$ cat config.mk
export PLATFORM = asap7
export DESIGN_NAME = prog_loader_flat
export DESIGN_NICKNAME = d
export VERILOG_FILES = /design/src/rtl/prog_loader_if.sv /design/src/rtl/prog_loader.sv /design/src/flat_wrapper.sv
export SDC_FILE = /design/constraint.sdc
export NUM_CORES = 1
export LEC_CHECK = 0
export ABC_CLOCK_PERIOD_IN_PS = 450
export BUFFER_PORTS_ARGS = -buffer_cell BUFx4_ASAP7_75t_R
export CAP_MARGIN = 5
export CORE_MARGIN = 2
export CORE_UTILIZATION = 59
export CORNER = TC
export CTS_CLUSTER_DIAMETER = 50
export DETAILED_ROUTE_END_ITERATION = 10
export MAX_ROUTING_LAYER = M5
export PLACE_DENSITY_LB_ADDON = 0.05
export RECOVER_POWER = 100
export SETUP_SLACK_MARGIN = 20.0
export SLEW_MARGIN = 20
export SYNTH_ARGS = -nofsm -noshare
export SYNTH_HDL_FRONTEND = slang
export SYNTH_SLANG_ARGS = --single-unit
$ cat constraint.sdc
# times in ps, capacitances in fF
create_clock -name clock -period 450 [get_ports clock]
set_clock_uncertainty 10 [all_clocks]
set_input_delay 67.5 -clock clock [delete_from_list [all_inputs] [get_ports clock]]
set_output_delay 67.5 -clock clock [all_outputs]
set_load 10 [all_outputs]
$ cat src/rtl/prog_loader_if.sv
// Byte-stream input and instruction-ROM write bus of the boot-time program loader.
// The slave modport is the loader; the master modport is the byte source / ROM / core side.
interface prog_loader_if #(
  parameter int ADDR_W = 8
);
  logic              in_valid;
  logic [7:0]        in_data;
  logic              in_ready;
  logic              reload;
  logic              wr_en;
  logic [ADDR_W-1:0] wr_addr;
  logic [31:0]       wr_data;
  logic [15:0]       words_loaded;
  logic              cpu_run;
  logic              error;

  modport master (
    output in_valid, in_data, reload,
    input  in_ready, wr_en, wr_addr, wr_data, words_loaded, cpu_run, error
  );

  modport slave (
    input  in_valid, in_data, reload,
    output in_ready, wr_en, wr_addr, wr_data, words_loaded, cpu_run, error
  );
endinterface

$ cat src/rtl/prog_loader.sv
// Parses a framed little-endian byte stream into 32-bit words for the LEGv8 instruction ROM,
// verifies the trailing 8-bit checksum and then releases the core via cpu_run.
module prog_loader #(
  parameter int DEPTH  = 256,
  parameter int ADDR_W = 8
) (
  input  logic         clock,
  input  logic         reset_n,
  prog_loader_if.slave bus
);

  typedef enum logic [2:0] {
    S_HDR0,
    S_HDR1,
    S_CHK_N,
    S_DATA,
    S_CSUM,
    S_RUN,
    S_ERR
  } state_e;

  state_e            state_q, state_d;
  logic [15:0]       n_q, n_d;
  logic [7:0]        sum_q, sum_d;
  logic [1:0]        bcnt_q, bcnt_d;
  logic [23:0]       asm_q, asm_d;
  logic              wr_en_q, wr_en_d;
  logic [ADDR_W-1:0] wr_addr_q, wr_addr_d;
  logic [31:0]       wr_data_q, wr_data_d;
  logic [15:0]       words_q, words_d;
  logic              live_q;
  logic              ready;
  logic              xfer;

  // live_q keeps in_ready low while reset is held and until the first edge after release.
  assign ready = live_q && (state_q inside {S_HDR0, S_HDR1, S_DATA, S_CSUM});
  assign xfer  = bus.in_valid && ready;

  always_ff @(posedge clock or negedge reset_n) begin
    if (!reset_n) begin
      state_q   <= S_HDR0;
      n_q       <= '0;
      sum_q     <= '0;
      bcnt_q    <= '0;
      asm_q     <= '0;
      wr_en_q   <= 1'b0;
      wr_addr_q <= '0;
      wr_data_q <= '0;
      words_q   <= '0;
      live_q    <= 1'b0;
    end else begin
      state_q   <= state_d;
      n_q       <= n_d;
      sum_q     <= sum_d;
      bcnt_q    <= bcnt_d;
      asm_q     <= asm_d;
      wr_en_q   <= wr_en_d;
      wr_addr_q <= wr_addr_d;
      wr_data_q <= wr_data_d;
      words_q   <= words_d;
      live_q    <= 1'b1;
    end
  end

  always_comb begin
    state_d   = state_q;
    n_d       = n_q;
    sum_d     = sum_q;
    bcnt_d    = bcnt_q;
    asm_d     = asm_q;
    wr_en_d   = 1'b0;
    wr_addr_d = wr_addr_q;
    wr_data_d = wr_data_q;
    words_d   = words_q;

    // reload beats any byte offered in the same cycle
    if (bus.reload) begin
      state_d = S_HDR0;
      n_d     = '0;
      sum_d   = '0;
      bcnt_d  = '0;
      words_d = '0;
    end else begin
      case (state_q)
        S_HDR0: begin
          if (xfer) begin
            n_d[7:0] = bus.in_data;
            sum_d    = sum_q + bus.in_data;
            state_d  = S_HDR1;
          end
        end
        S_HDR1: begin
          if (xfer) begin
            n_d[15:8] = bus.in_data;
            sum_d     = sum_q + bus.in_data;
            state_d   = S_CHK_N;
          end
        end
        S_CHK_N: begin
          bcnt_d = '0;
          if (n_q > 16'(DEPTH)) begin
            state_d = S_ERR;
          end else if (n_q == 16'd0) begin
            state_d = S_CSUM;
          end else begin
            state_d = S_DATA;
          end
        end
        S_DATA: begin
          if (xfer) begin
            sum_d  = sum_q + bus.in_data;
            bcnt_d = bcnt_q + 2'd1;
            if (bcnt_q == 2'd3) begin
              // Bytes arrive LSB first, so the final byte lands on top of the word.
              wr_en_d   = 1'b1;
              wr_data_d = {bus.in_data, asm_q};
              wr_addr_d = words_q[ADDR_W-1:0];
              words_d   = words_q + 16'd1;
              if (words_q + 16'd1 == n_q) begin
                state_d = S_CSUM;
              end
            end else begin
              asm_d = {bus.in_data, asm_q[23:8]};
            end
          end
        end
        S_CSUM: begin
          if (xfer) begin
            state_d = (bus.in_data == sum_q) ? S_RUN : S_ERR;
          end
        end
        S_RUN:   state_d = S_RUN;
        S_ERR:   state_d = S_ERR;
        default: state_d = S_HDR0;
      endcase
    end
  end

  assign bus.in_ready     = ready;
  assign bus.wr_en        = wr_en_q;
  assign bus.wr_addr      = wr_addr_q;
  assign bus.wr_data      = wr_data_q;
  assign bus.words_loaded = words_q;
  assign bus.cpu_run      = (state_q == S_RUN);
  assign bus.error        = (state_q == S_ERR);

endmodule

$ cat src/flat_wrapper.sv
// flat-port wrapper written by rule: the top's interface ports become plain ports
module prog_loader_flat 
#(
  parameter int DEPTH  = 256,
  parameter int ADDR_W = 8
)
  (clock, reset_n, bus_in_valid, bus_in_data, bus_reload, bus_in_ready, bus_wr_en, bus_wr_addr, bus_wr_data, bus_words_loaded, bus_cpu_run, bus_error);
  prog_loader_if #(.ADDR_W(ADDR_W)) bus_i ();
  input  logic clock;
  input  logic reset_n;
  input wire logic [$bits(bus_i.in_valid)-1:0] bus_in_valid;
  input wire logic [$bits(bus_i.in_data)-1:0] bus_in_data;
  input wire logic [$bits(bus_i.reload)-1:0] bus_reload;
  output wire logic [$bits(bus_i.in_ready)-1:0] bus_in_ready;
  output wire logic [$bits(bus_i.wr_en)-1:0] bus_wr_en;
  output wire logic [$bits(bus_i.wr_addr)-1:0] bus_wr_addr;
  output wire logic [$bits(bus_i.wr_data)-1:0] bus_wr_data;
  output wire logic [$bits(bus_i.words_loaded)-1:0] bus_words_loaded;
  output wire logic [$bits(bus_i.cpu_run)-1:0] bus_cpu_run;
  output wire logic [$bits(bus_i.error)-1:0] bus_error;
  assign bus_i.in_valid = bus_in_valid;
  assign bus_i.in_data = bus_in_data;
  assign bus_i.reload = bus_reload;
  assign bus_in_ready = bus_i.in_ready;
  assign bus_wr_en = bus_i.wr_en;
  assign bus_wr_addr = bus_i.wr_addr;
  assign bus_wr_data = bus_i.wr_data;
  assign bus_words_loaded = bus_i.words_loaded;
  assign bus_cpu_run = bus_i.cpu_run;
  assign bus_error = bus_i.error;
  prog_loader #(.DEPTH(DEPTH), .ADDR_W(ADDR_W)) u_core (.clock(clock), .reset_n(reset_n), .bus(bus_i));
endmodule
# == After elaboration in Yosys (flattened, before gate mapping) ==
# Index checks and enable logic that the tools add are counted.
# word_totals
elab_cells,82
input_bits,12
out_inout_bits,60
register_bits,111
# op_classes
mux,29
n_lt_le_gt_ge,1
addsub,3
bitwise_logic,2
eq_ne,15
n_reduce_logical,21
# ops
cell,count
$mux W16,5
$mux W8,6
$mux W3,9
$pmux W3 S7,1
$add A16 B1 Y16 const B,1
$eq A16 B16 Y1,1
$gt A16 B9 Y1 const B,1
$logic_not A16 Y1,1
$ne A3 B2 Y1 const B,4
$reduce_bool A2 Y1,6
$eq A3 B3 Y1 const B,3
$add A8 B8 Y8,1
$eq A8 B8 Y1,1
$reduce_and A2 Y1,4
$reduce_and A4 Y1,2
$eq A3 B2 Y1 const B,2
$mux W2,3
$ne A3 B3 Y1 const B,2
$reduce_and A6 Y1,1
$mux W1,4
$pmux W2 S2,1
$reduce_bool A4 Y1,1
$eq A3 B1 Y1 const B,1
$logic_not A3 Y1,1
7 further kinds,9

# == Longest topological paths before layout ==
# Gate-level depths: netlist (run 1).
# depth
ltp_word,7
ltp_mapped,11

# == Worst setup path before layout (run 1) ==
# No wires, ideal clock.
# synth_path
kind,input-to-reg
from,in bus_in_data[0]
to,reg u_core.sum_q[7]
path_buffers,1
stages,11
slack_ps,38.5
t_arrival_ps,380.8
path_cell_list,BUFx2 -> NAND2x1 -> FAx1 -> FAx1 -> FAx1 -> FAx1 -> MAJx2 -> MAJx2 -> XOR2x2 -> OR3x1 -> AND3x1
# synth_via
elab_chain_len,4
# synth_lines
item,line,source
from (decl),flat_wrapper.sv:12,input wire logic [$bits(bus_i.in_data)-1:0] bus_in_data;
$add A8 B8 Y8,"prog_loader.sv:88, prog_loader.sv:95, prog_loader.sv:111",
$mux W8,"prog_loader.sv:86, prog_loader.sv:93, prog_loader.sv:110",
$mux W8,--,
$mux W8,prog_loader.sv:77,if (bus.reload) begin
to (signal assigned),prog_loader.sv:54,sum_q <= sum_d;
to (decl),prog_loader.sv:24,"logic [7:0] sum_q, sum_d;"
# No other way between the ends. The select of a mux whose other input is x is not followed.
# A chain may end at the register's enable or synchronous reset.

# == Worst setup path after layout (run 1) ==
# layout_path
from,reg u_core.state_q[2]
to,reg u_core.wr_data_q[18] (netlist: u_core.bus.wr_data[18])
# layout_via
elab_chain_len,5
word_cells_on_any_way,8
classes_between,3 x eq/ne; 5 x reduce/logical
# layout_lines
item,line,source
from (decl),prog_loader.sv:22,"state_e state_q, state_d;"
from (signal assigned),prog_loader.sv:52,state_q <= state_d;
$eq A3 B1 Y1 (tied with other cells),prog_loader.sv:36,"assign ready = live_q && (state_q inside {S_HDR0, S_HDR1, S_DATA, S_CSUM});"
$reduce_bool A4 Y1,prog_loader.sv:36,
$logic_and A1 B1 Y1,prog_loader.sv:36,
$logic_and A1 B1 Y1,prog_loader.sv:37,assign xfer = bus.in_valid && ready;
$reduce_and A4 Y1 (no source line) (*),--,
to (signal assigned),prog_loader.sv:59,wr_data_q <= wr_data_d;
to (decl),prog_loader.sv:29,"logic [31:0] wr_data_q, wr_data_d;"
# Mark *: on every way between the ends. The rest lies on a longest branch, timed or not.

==> summary.md, run 1 <==
| Metric | Value |
|---|---|
| Synth cell types | `32` |
| Peak supply drop | `2.29 mV` |
| Largest net degree at the start of global routing | `~110` |
| Peak Freq | `approximately 2400 MHz` |
| # port buffers | `just over 70` |
| Die ar. | `between 200 and 300 um2` |
| Top Family by Delay on Critical Path | `buffers and inverters` |
| Post-DP HPWL | `1260 um` |
| FFs w/ async S/R, synth | `1.00` |
| First-pass GRT wire length | `about 2800 um` |
| Overall routing resource usage | `0.106` |
| Simple-gate share of the synthesized area | `0.183` |
| Post-Syn Area per Cell | `0.147 um2` |
| Core area | `142 um2` |
| DR iter-0 viols | `218` |
| Ys flop type | `DFFASRHQNx1` |
| Area leader, netlist | `DFFASRHQNx1` |
| Critical path launch point type | `flip-flop` |
| Adder-Cell Fraction of Synth Area | `0.0180` |
| Most numerous cell in the Yosys netlist | `DFFASRHQNx1` |
| WP data required | `about 490 ps` |
| Global route overflow | `0` |
| Final hold viol count | `0` |
| Register area share after synthesis | `0.490` |
| Post-layout util | `0.702` |
| Syn Inst Count | `roughly 600` |
| Reg2Reg Depth | `7` |
| Number of max-cap violations | `0` |
| Top cell type's share of synthesized area | `0.490` |
| Minimum clock period | `418 ps` |
| Die Y | `16.1 um` |
| Post-synthesis xor/xnor area fraction | `0.0562` |
| CTS H-tree lvls | `3` |
| Vias | `5,958` |
| ANT nets after route | `0` |
| Setup violators final | `0` |
| Post-CTS sizing | `0` |
| Diodes inserted | `0` |
| Number of global-route vias before repair | `about 5,400` |
| Clock tree from TritonCTS | `done` |
| Number of buffers created by CTS | `9` |
| Status | `completed` |
| Post-route cell area | `between 90 and 100 um2` |
| DRT Pass-1 Iters | `3` |
| Worst path max stage delay | `between 70 and 80 ps` |
| WL/cell | `around 2.0 um` |
| Cell mode on critical path | `INVx1` |
| Rel. slew slack | `0.331` |
| Buffers & Inverters on Critical Path | `4` |
| Clock net sink count | `111` |
| Static leakage | `71.7 nW` |
| Inst Count DP | `between 800 and 900` |
| RSZ-0062 raised after global routing | `false` |
| CTS root buf | `BUFx4` |
| Compound-cell area share of the yosys netlist | `0.181` |
| Slew @ Worst Pin | `~210 ps` |
| Slew Limit Fails | `0` |
| Residual DRC count | `0` |
| Top post-synthesis cells by area | `DFFASRHQNx1 (49%), NAND2x1 (5.0%), INVx1 (4.2%)` |
| Final period util | `0.929` |
| Placement Cell Area | `99.0 um2` |
| Synth Register Bits | `about 110` |
| Fin nets | `about 780` |
| Pwr dens | `about 7100 mW/mm2` |
| Netlist Area Pre-Place | `around 86 um2` |
| Synth top cells by count | `DFFASRHQNx1 (111), INVx1 (83), NAND2x1 (49), AO21x1 (38), OA21x2 (34)` |
| Worst EP arrival | `between 400 and 500 ps` |
| WHS Path Cells | `2` |
| Routability cong. | `0.623` |
| Vias per inst | `around 7` |
| Max Fanout on Critical Path | `43` |
| Initial core utilization | `0.602` |
| Cell depth of the worst setup path | `7` |
| Worst path slowest cell | `INVx1` |
| Worst Hold Class | `in -> reg` |
| CP Cell Sequence | `BUFx2 -> INVx1 -> OR5x1 -> OR3x1 -> INVx1 -> BUFx6f -> OA21x2` |
| Row count | `44` |
| Type of the worst setup path | `reg -> reg` |
| Layout cell share with drive strength beyond 1 | `0.284` |
| Io pins | `just over 70` |
| Clk buf depth | `2` |
| CP endpoint kind | `flip-flop` |
| Clk pin slew, worst setup/hold paths | `between 30 and 40 ps` |
| Setup TNS Final | `0 ps` |
| DRT Wirelength | `1740 um` |
| Die Wd | `16.1 um` |
| Main combinational cell family by area after synthesis | `simple AND/OR/NAND/NOR gates` |
| Worst skew pair latency | `about 69 ps` |
| Layout area overhead | `16.5%` |
| Synthesis Warnings | `1` |
| Fin cells | `~850` |
kinds of logic (layout without fill, tap and decap cells):
family	after synthesis	count (layout)
flops	111	111
compound gates	145	145
xor+xnor	30	30
other cells	1	112
simple gates	172	172
buf+inv	115	185
fa+ha+maj	9	9
sequential cells by signal, indices dropped and copies added, names as in the netlist:
signal	cells
u_core.asm_q	24
u_core.bcnt_q	2
u_core.state_q	3
u_core.sum_q	8
u_core.live_q	1
u_core.n_q	16
u_core.bus.wr_addr	8
u_core.bus.words_loaded	16
u_core.bus.wr_data	32
u_core.bus.wr_en	1
routing by layer:
metal	GRT usage	routed length (um)	up-vias
M3	0.158	851	415
M4	0.0267	204	49
M6	-	0	0
M1	-	-	2163
M7	-	0	-
M2	0.186	624	3331
M5	0.0264	61	0
power breakdown:
| group | internal [W] | switching, W | total [W] |
|---|---|---|---|
| Clock | 0.0000647 | 0.000103 | 0.000168 |
| Sequential | 0.000261 | 0.0000420 | 0.000303 |
| Combinational | 0.000111 | 0.000129 | 0.000241 |
through the flow:
step	setup WS [ps]	hold WS [ps]	total power (W)
floorplan	38.5	36.3	0.000508
global placement	24.0	48.2	0.000549
detailed placement	22.0	48.7	0.000553
CTS	33.3	4.42	0.000716
global route	18.0	2.13	0.000734
finish	31.9	6.69	0.000712
worst reg2reg max path: stages, from the launching register on:
cell and delay, ps:
DFFASRHQNx1 60, BUFx2 36, INVx1 27, OR5x1 48, OR3x1 35, INVx1 70, BUFx6f 66, OA21x2 51
cell usage in the layout, fill, tap and decap left out, drive strengths merged:
master	synthesis	layout
AND2	16	16
AND3	28	28
AND4	6	6
AND5	1	1
AO21	38	38
AO22	4	4
AO32	7	7
AOI21	25	25
BUF	32	98
CKINVDC	0	3
DFFASRHQN	111	111
FA	5	5
INV	83	84
MAJ	4	4
NAND2	49	49
NAND3	2	2
NOR2	24	24
NOR3	2	2
OA21	34	34
OA211	24	24
OA22	1	1
OA222	1	1
OAI21	9	9
OAI22	2	2
OR2	6	6
OR3	27	27
OR4	6	6
OR5	5	5
TIEHI	1	112
XNOR2	15	15
XOR2	15	15
worst paths after layout:
kind,start,end,slack (ps)
max,u_core.state_q[2]$_DFFE_PN0P_,u_core.bus.wr_data[18]$_DFFE_PN0P_,32
min,bus_reload,u_core.bcnt_q[1]$_DFFE_PN0P_,7
max reg2reg,u_core.state_q[2]$_DFFE_PN0P_,u_core.bus.wr_data[18]$_DFFE_PN0P_,32
min reg2reg,u_core.bus.wr_addr[1]$_DFFE_PN0P_,u_core.bus.wr_addr[1]$_DFFE_PN0P_,47
max in group asynchronous,reset_n,u_core.live_q$_DFF_PN0_,158
min in group asynchronous,reset_n,u_core.bus.wr_data[11]$_DFFE_PN0P_,11
what timing repair did:
action                                  CTS  global route
endpoints found under the setup margin    0             1
hold buffers                              0             1
hold endpoints to repair                  0            22
setup buffers                             0             1
cell type report:
class                           count  area, um2
Tap cell                           88       2.57
Fill cell                         798       42.5
Clock inverter                      4       1.09
Sequential cell                   111       42.1
Multi-Input combinational cell    356       37.6
Timing Repair Buffer               86       6.71
Tie cell                          112       4.90
Clock buffer                       12       1.40
Inverter                           83       3.63
Power figures use the tool's default switching activity.
==> run 2, diff against run 1 <==
Settings changed: PLACE_DENSITY set to 0.84, PLACE_DENSITY_LB_ADDON 0.05 to unset.
==> run 2 against run 1 <==
  * Worst hold slack worse by 1.5 ps
  * Critical path type unchanged
  * Largest power group unchanged
  * Final area is 0.23% lower
  * Final cell count decreased by 0.12%
  * Clock power shrank 4%
  * Register-to-register slack worse by 7 ps
  * Routed wire length down 0.29%
  * Global-route usage rose by 0.14 points
  * Critical path depth increased by 4
==> summary.md, run 2 (synthesis results as in run 1) <==
| Metric | Value |
|---|---|
| Status | `completed` |
| Min-delay src | `bus_reload` |
| # port buffers | `between 70 and 80` |
| Number of max-cap violations | `0` |
| Overall routing resource usage | `0.107` |
| Clk pin slew, worst setup/hold paths | `35 ps` |
| Commonest non-fill, non-tap cell in the layout | `TIEHIx1` |
| DR iter-0 viols | `~170` |
| Layout cell share with drive strength beyond 1 | `0.284` |
| Worst r2r dst | `u_core.sum_q[7]$_DFFE_PN0P_` |
| WHS Path Cells | `2` |
| Rel. slew slack | `0.148` |
| Peak supply drop | `roughly 2.2 mV` |
| Fillers | `around 750` |
| CTS root buf | `BUFx4` |
| Worst reg-to-reg setup slack | `25 ps` |
| Layout area overhead | `16.2%` |
| Global route overflow | `0` |
| Fin nets | `a little under 800` |
| Number of global-route vias before repair | `~5,500` |
| Type of the worst setup path | `reg -> reg` |
| Clock net sink count | `111` |
| Slew @ Worst Pin | `273 ps` |
| Worst Hold Class | `in -> reg` |
| Final Hold Slack | `~5.1 ps` |
| Pwr dens | `between 7000 and 8000 mW/mm2` |
| Diodes inserted | `0` |
| Setup TNS Final | `0 ps` |
| Final period util | `0.944` |
| PnR worst setup slack | `25.3 ps` |
| WP data required | `491 ps` |
| Hold-critical path endpoint | `u_core.bcnt_q[1]$_DFFE_PN0P_` |
| Post-route cell area | `99.7 um2` |
| Row count | `44` |
| Vias per inst | `just under 7` |
| Io pins | `between 70 and 80` |
| First-pass GRT wire length | `around 2800 um` |
| Setup violators final | `0` |
| Largest net degree at the start of global routing | `66` |
| Routability cong. | `0.646` |
| RSZ-0062 raised after global routing | `true` |
| Die ar. | `between 200 and 300 um2` |
| Slew Limit Fails | `0` |
| Reg2Reg Depth | `11` |
| CTS H-tree lvls | `3` |
| Crit path from | `u_core.sum_q[0]$_DFFE_PN0P_` |
| Number of buffers created by CTS | `9` |
| Placement Cell Area | `between 90 and 100 um2` |
| Core area | `approximately 140 um2` |
| R2R Path Start | `u_core.sum_q[0]$_DFFE_PN0P_` |
| Max Fanout on Critical Path | `3` |
| Worst slack at placement | `between 15 and 20 ps` |
| Residual DRC count | `0` |
| WL/cell | `about 2.0 um` |
| Die Y | `about 16 um` |
| Final hold viol count | `0` |
| Largest register FFs | `32` |
| Initial core utilization | `0.602` |
| ANT nets after route | `0` |
| Die Wd | `about 16 um` |
| Peak Freq | `around 2400 MHz` |
| Worst EP arrival | `between 400 and 500 ps` |
| Vias | `a little under 6,000` |
| Post-DP HPWL | `between 1000 and 1500 um` |
| DRT Pass-1 Iters | `6` |
| DRT Wirelength | `1740 um` |
| CP endpoint kind | `flip-flop` |
| Minimum clock period | `425 ps` |
| Most frequent cells in the layout | `TIEHIx1 (112), DFFASRHQNx1 (111), INVx1 (82), BUFx2 (71), NAND2x1 (49)` |
| Clk buf depth | `2` |
| Critical path launch point type | `flip-flop` |
| Static leakage | `~71 nW` |
| Clock tree from TritonCTS | `done` |
| Worst skew pair latency | `slightly above 70 ps` |
==> run 2: worst max path at each step <==
stage	to	slack, ps	cells past startpoint
global route	u_core.sum_q[7]$_DFFE_PN0P_	8	11
CTS	u_core.sum_q[7]$_DFFE_PN0P_	21	11
detailed placement	u_core.sum_q[7]$_DFFE_PN0P_	18	11
floorplan	u_core.sum_q[7]$_DFFE_PN0P_	38	11
finish	u_core.sum_q[7]$_DFFE_PN0P_	25	11
global placement	u_core.sum_q[7]$_DFFE_PN0P_	26	11
==> run 2: worst max-delay path: stages (launching register included) <==
cell         delay (ps)
DFFASRHQNx1          72
INVx1                23
NAND2x1              17
FAx1                 34
FAx1                 34
FAx1                 40
FAx1                 33
MAJx2                36
MAJx2                28
XOR2x2               35
OR3x1                17
AND3x1               25
==> run 2: metrics by stage <==
stage,util,std cells,total power (W)
floorplan,-,694,0.000508
global placement,0.695,832,0.000548
detailed placement,0.695,832,0.000552
CTS,0.712,848,0.000709
global route,0.700,851,0.000728
finish,0.700,851,0.000705
==> run 2: cell type report <==
| cell class | count | area (um2) | share of cell area |
|---|---|---|---|
| tie cells | 112 | 4.90 | 0.0491 |
| clock inverters | 6 | 1.31 | 0.0132 |
| multi-input cells | 356 | 37.6 | 0.377 |
| repair buffers | 85 | 6.55 | 0.0657 |
| inverters | 83 | 3.65 | 0.0366 |
| clock buffers | 10 | 1.09 | 0.0110 |
| well taps | 88 | 2.57 | 0.0257 |
| flip-flops and latches | 111 | 42.1 | 0.422 |
==> run 2: what timing repair did <==
| action | CTS | global route |
|---|---|---|
| setup endpoints to repair | 0 | 1 |
| hold buffers | 0 | 1 |
| endpoints found under the hold margin | 0 | 3 |
| gates resized for setup | 0 | 1 |
| setup buffers | 0 | 2 |
==> run 2: layer usage <==
layer  routed length, um  part of all wire  global-route usage
M2                   592              0.34               0.187
M3                   879              0.51               0.164
M4                   214              0.12              0.0252
M5                    50             0.029              0.0251
M7                     0                 0                   -
M6                     0                 0                   -
==> run 2: power by group <==
part,leakage (nW),total (W),switching (W),internal [W]
Sequential,18.3,0.000303,0.0000417,0.000261
Combinational,50.7,0.000241,0.000130,0.000111
Clock,2.25,0.000162,0.000107,0.0000542
Total,71.2,0.000705,0.000279,0.000427
==> run 3, diff against run 2 <==
Settings changed: CORE_MARGIN 2 to 1.5.
==> run 3 against run 2 <==
  * Routed wire length fell by 2.9%
  * Clock power rose by 6%
  * Fmax rose by 2.5%
  * Sequential power barely moved
  * Via count rose by 1.5%
  * Worst setup slack improved by 10 ps
  * First-iteration DRC count rose by 9.5%
  * Flip-flop and latch count did not move
  * Final area barely moved
  * Total power rose by 1.0%
  * Critical path type unchanged
  * Critical endpoint unchanged
  * Highest routed layer unchanged
==> summary.md, run 3 (synthesis results as in run 1) <==
| Metric | Value |
|---|---|
| Status | `completed` |
| Worst EP arrival | `approximately 460 ps` |
| Die Y | `approximately 15 um` |
| Inst Count DP | `831` |
| ANT nets after route | `0` |
| Worst r2r dst | `u_core.sum_q[7]$_DFFE_PN0P_` |
| Peak supply drop | `~2.1 mV` |
| CP endpoint kind | `flip-flop` |
| Layout area overhead | `16.2%` |
| Critical path endpoint | `u_core.sum_q[7]$_DFFE_PN0P_` |
| Clock net sink count | `roughly 110` |
| DRT Pass-1 Iters | `4` |
| Core area | `roughly 140 um2` |
| Worst path slowest cell | `DFFASRHQNx1` |
| Fin nets | `775` |
| Number of max-cap violations | `0` |
| Setup TNS Final | `0 ps` |
| Crit path from | `u_core.sum_q[0]$_DFFE_PN0P_` |
| Row count | `44` |
| Static leakage | `approximately 70 nW` |
| DR iter-0 viols | `185` |
| Routability cong. | `around 0.61` |
| Worst skew pair latency | `69 ps` |
| Most frequent cells in the layout | `TIEHIx1 (112), DFFASRHQNx1 (111), INVx1 (82), BUFx2 (71), NAND2x1 (49)` |
| Number of global-route vias before repair | `~5,400` |
| Rel. slew slack | `0.340` |
| First-pass GRT wire length | `roughly 2700 um` |
| Peak Freq | `2410 MHz` |
| Largest net degree at the start of global routing | `about 110` |
| Final period util | `0.921` |
| Die ar. | `227 um2` |
| Max Fanout on Critical Path | `2` |
| Routed length on M2 | `roughly 600 um` |
| CTS H-tree lvls | `3` |
| Slew @ Worst Pin | `211 ps` |
| # port buffers | `71` |
| Minimum clock period | `roughly 410 ps` |
| Cell mode on critical path | `FAx1` |
| CP Cell Sequence | `INVx1 -> NAND2x1 -> FAx1 -> FAx1 -> FAx1 -> FAx1 -> MAJx2 -> MAJx2 -> XOR2x2 -> OR3x1 -> AND3x1` |
| Critical path launch point type | `flip-flop` |
| Fin cells | `between 800 and 900` |
| Post-CTS sizing | `0` |
| Type of the worst setup path | `reg -> reg` |
| Io pins | `between 70 and 80` |
| WL/cell | `around 2.0 um` |
| DR WL M4 | `about 170 um` |
| Residual DRC count | `0` |
| Worst reg-to-reg setup slack | `approximately 35 ps` |
| Global route overflow | `0` |
| Vias | `between 5,000 and 6,000` |
| Overall routing resource usage | `0.118` |
| RSZ-0062 raised after global routing | `false` |
| Die Wd | `around 15 um` |
| Clk buf depth | `2` |
| R2R Path Start | `u_core.sum_q[0]$_DFFE_PN0P_` |
| Vias per inst | `between 7 and 8` |
| Number of buffers created by CTS | `9` |
| Pwr dens | `about 7000 mW/mm2` |
| Worst Hold Class | `in -> reg` |
| DRT Wirelength | `between 1500 and 2000 um` |
| Worst path max stage delay | `about 67 ps` |
| Clock tree from TritonCTS | `done` |
| Post-DP HPWL | `1220 um` |
| Reg2Reg Depth | `11` |
| Diodes inserted | `0` |
| Wire length on M3 | `roughly 860 um` |
| Initial core utilization | `0.600` |
| Setup violators final | `0` |
| Slew Limit Fails | `0` |
| WP data required | `around 490 ps` |
| Commonest non-fill, non-tap cell in the layout | `TIEHIx1` |
| Clk pin slew, worst setup/hold paths | `~31 ps` |
| Final hold viol count | `0` |
| Largest register FFs | `32` |
| CTS root buf | `BUFx4` |
| Total Power | `around 0.00071 W` |
| Layout cell share with drive strength beyond 1 | `0.284` |
## run 3: cell count changes in the layout (fill, tap and decap cells not counted)
cell,delta
BUFx10,+2
BUFx4,+1
CKINVDCx8,-1
INVx4,-1
INVx6,-1
## run 3: critical path: cells and delay by family, from the launching register on
kind          cells  cell delay [ps]
xor+xnor          1               36
flops             1               67
fa+ha+maj         6              209
simple gates      3               55
buf+inv           1               20
## run 3: area by class of cell
cell class	instances	area (um2)
Clock buffer	13	1.57
Clock inverter	3	0.787
Fill cell	751	43.4
Inverter	83	3.65
Multi-Input combinational cell	356	37.6
Sequential cell	111	42.1
Tap cell	88	2.57
Tie cell	112	4.90
Timing Repair Buffer	85	6.58
## run 3: what timing repair did
action                                  in CTS  in global routing
hold endpoints to repair                     0                 28
setup buffers                                0                  1
endpoints found under the setup margin       0                  1
hold buffers                                 0                  1
## run 3: worst min path at each step
| stage | start | endpoint | slack, ps | cells after the start |
|---|---|---|---|---|
| 6_report | bus_reload | u_core.bcnt_q[1]$_DFFE_PN0P_ | 6 | 2 |
| 5_1_grt | bus_reload | u_core.bcnt_q[1]$_DFFE_PN0P_ | 2 | 2 |
| 4_1_cts | bus_reload | u_core.bcnt_q[1]$_DFFE_PN0P_ | 4 | 2 |
| 3_5_place_dp | u_core.bus.wr_addr[7]$_DFFE_PN0P_ | u_core.bus.wr_addr[7]$_DFFE_PN0P_ | 49 | 1 |
| 3_3_place_gp | u_core.bus.wr_addr[7]$_DFFE_PN0P_ | u_core.bus.wr_addr[7]$_DFFE_PN0P_ | 48 | 1 |
| 2_1_floorplan | reset_n | u_core.asm_q[0]$_DFFE_PN0P_ | 36 | 0 |
## run 3: power by group
group	total, W	leakage [nW]	switching (W)	internal [W]
clock network	0.000171	2.47	0.000101	0.0000699
registers	0.000303	18.3	0.0000420	0.000261
logic	0.000239	50.7	0.000128	0.000111
total	0.000713	71.5	0.000271	0.000442
## run 3: through the flow
stage	worst slack [ps]	util	instance area (um2)	hold slack, ps
3_5_place_dp	18.6	0.691	98.9	48.6
4_1_cts	26.6	0.708	101	4.46
3_3_place_gp	27.8	0.691	98.9	48.2
6_report	35.5	0.697	99.7	6.02
2_1_floorplan	38.5	-	90.7	36.3
5_1_grt	22.4	0.697	99.7	1.71
## run 3: per-layer routing
layer	share of wire	global-route usage	vias to the layer above
M4	0.10	0.0198	61
M2	0.36	0.213	3315
M5	0.030	0.0269	0
M7	0	-	-
M1	-	-	2161
M3	0.51	0.184	457
M6	0	-	0
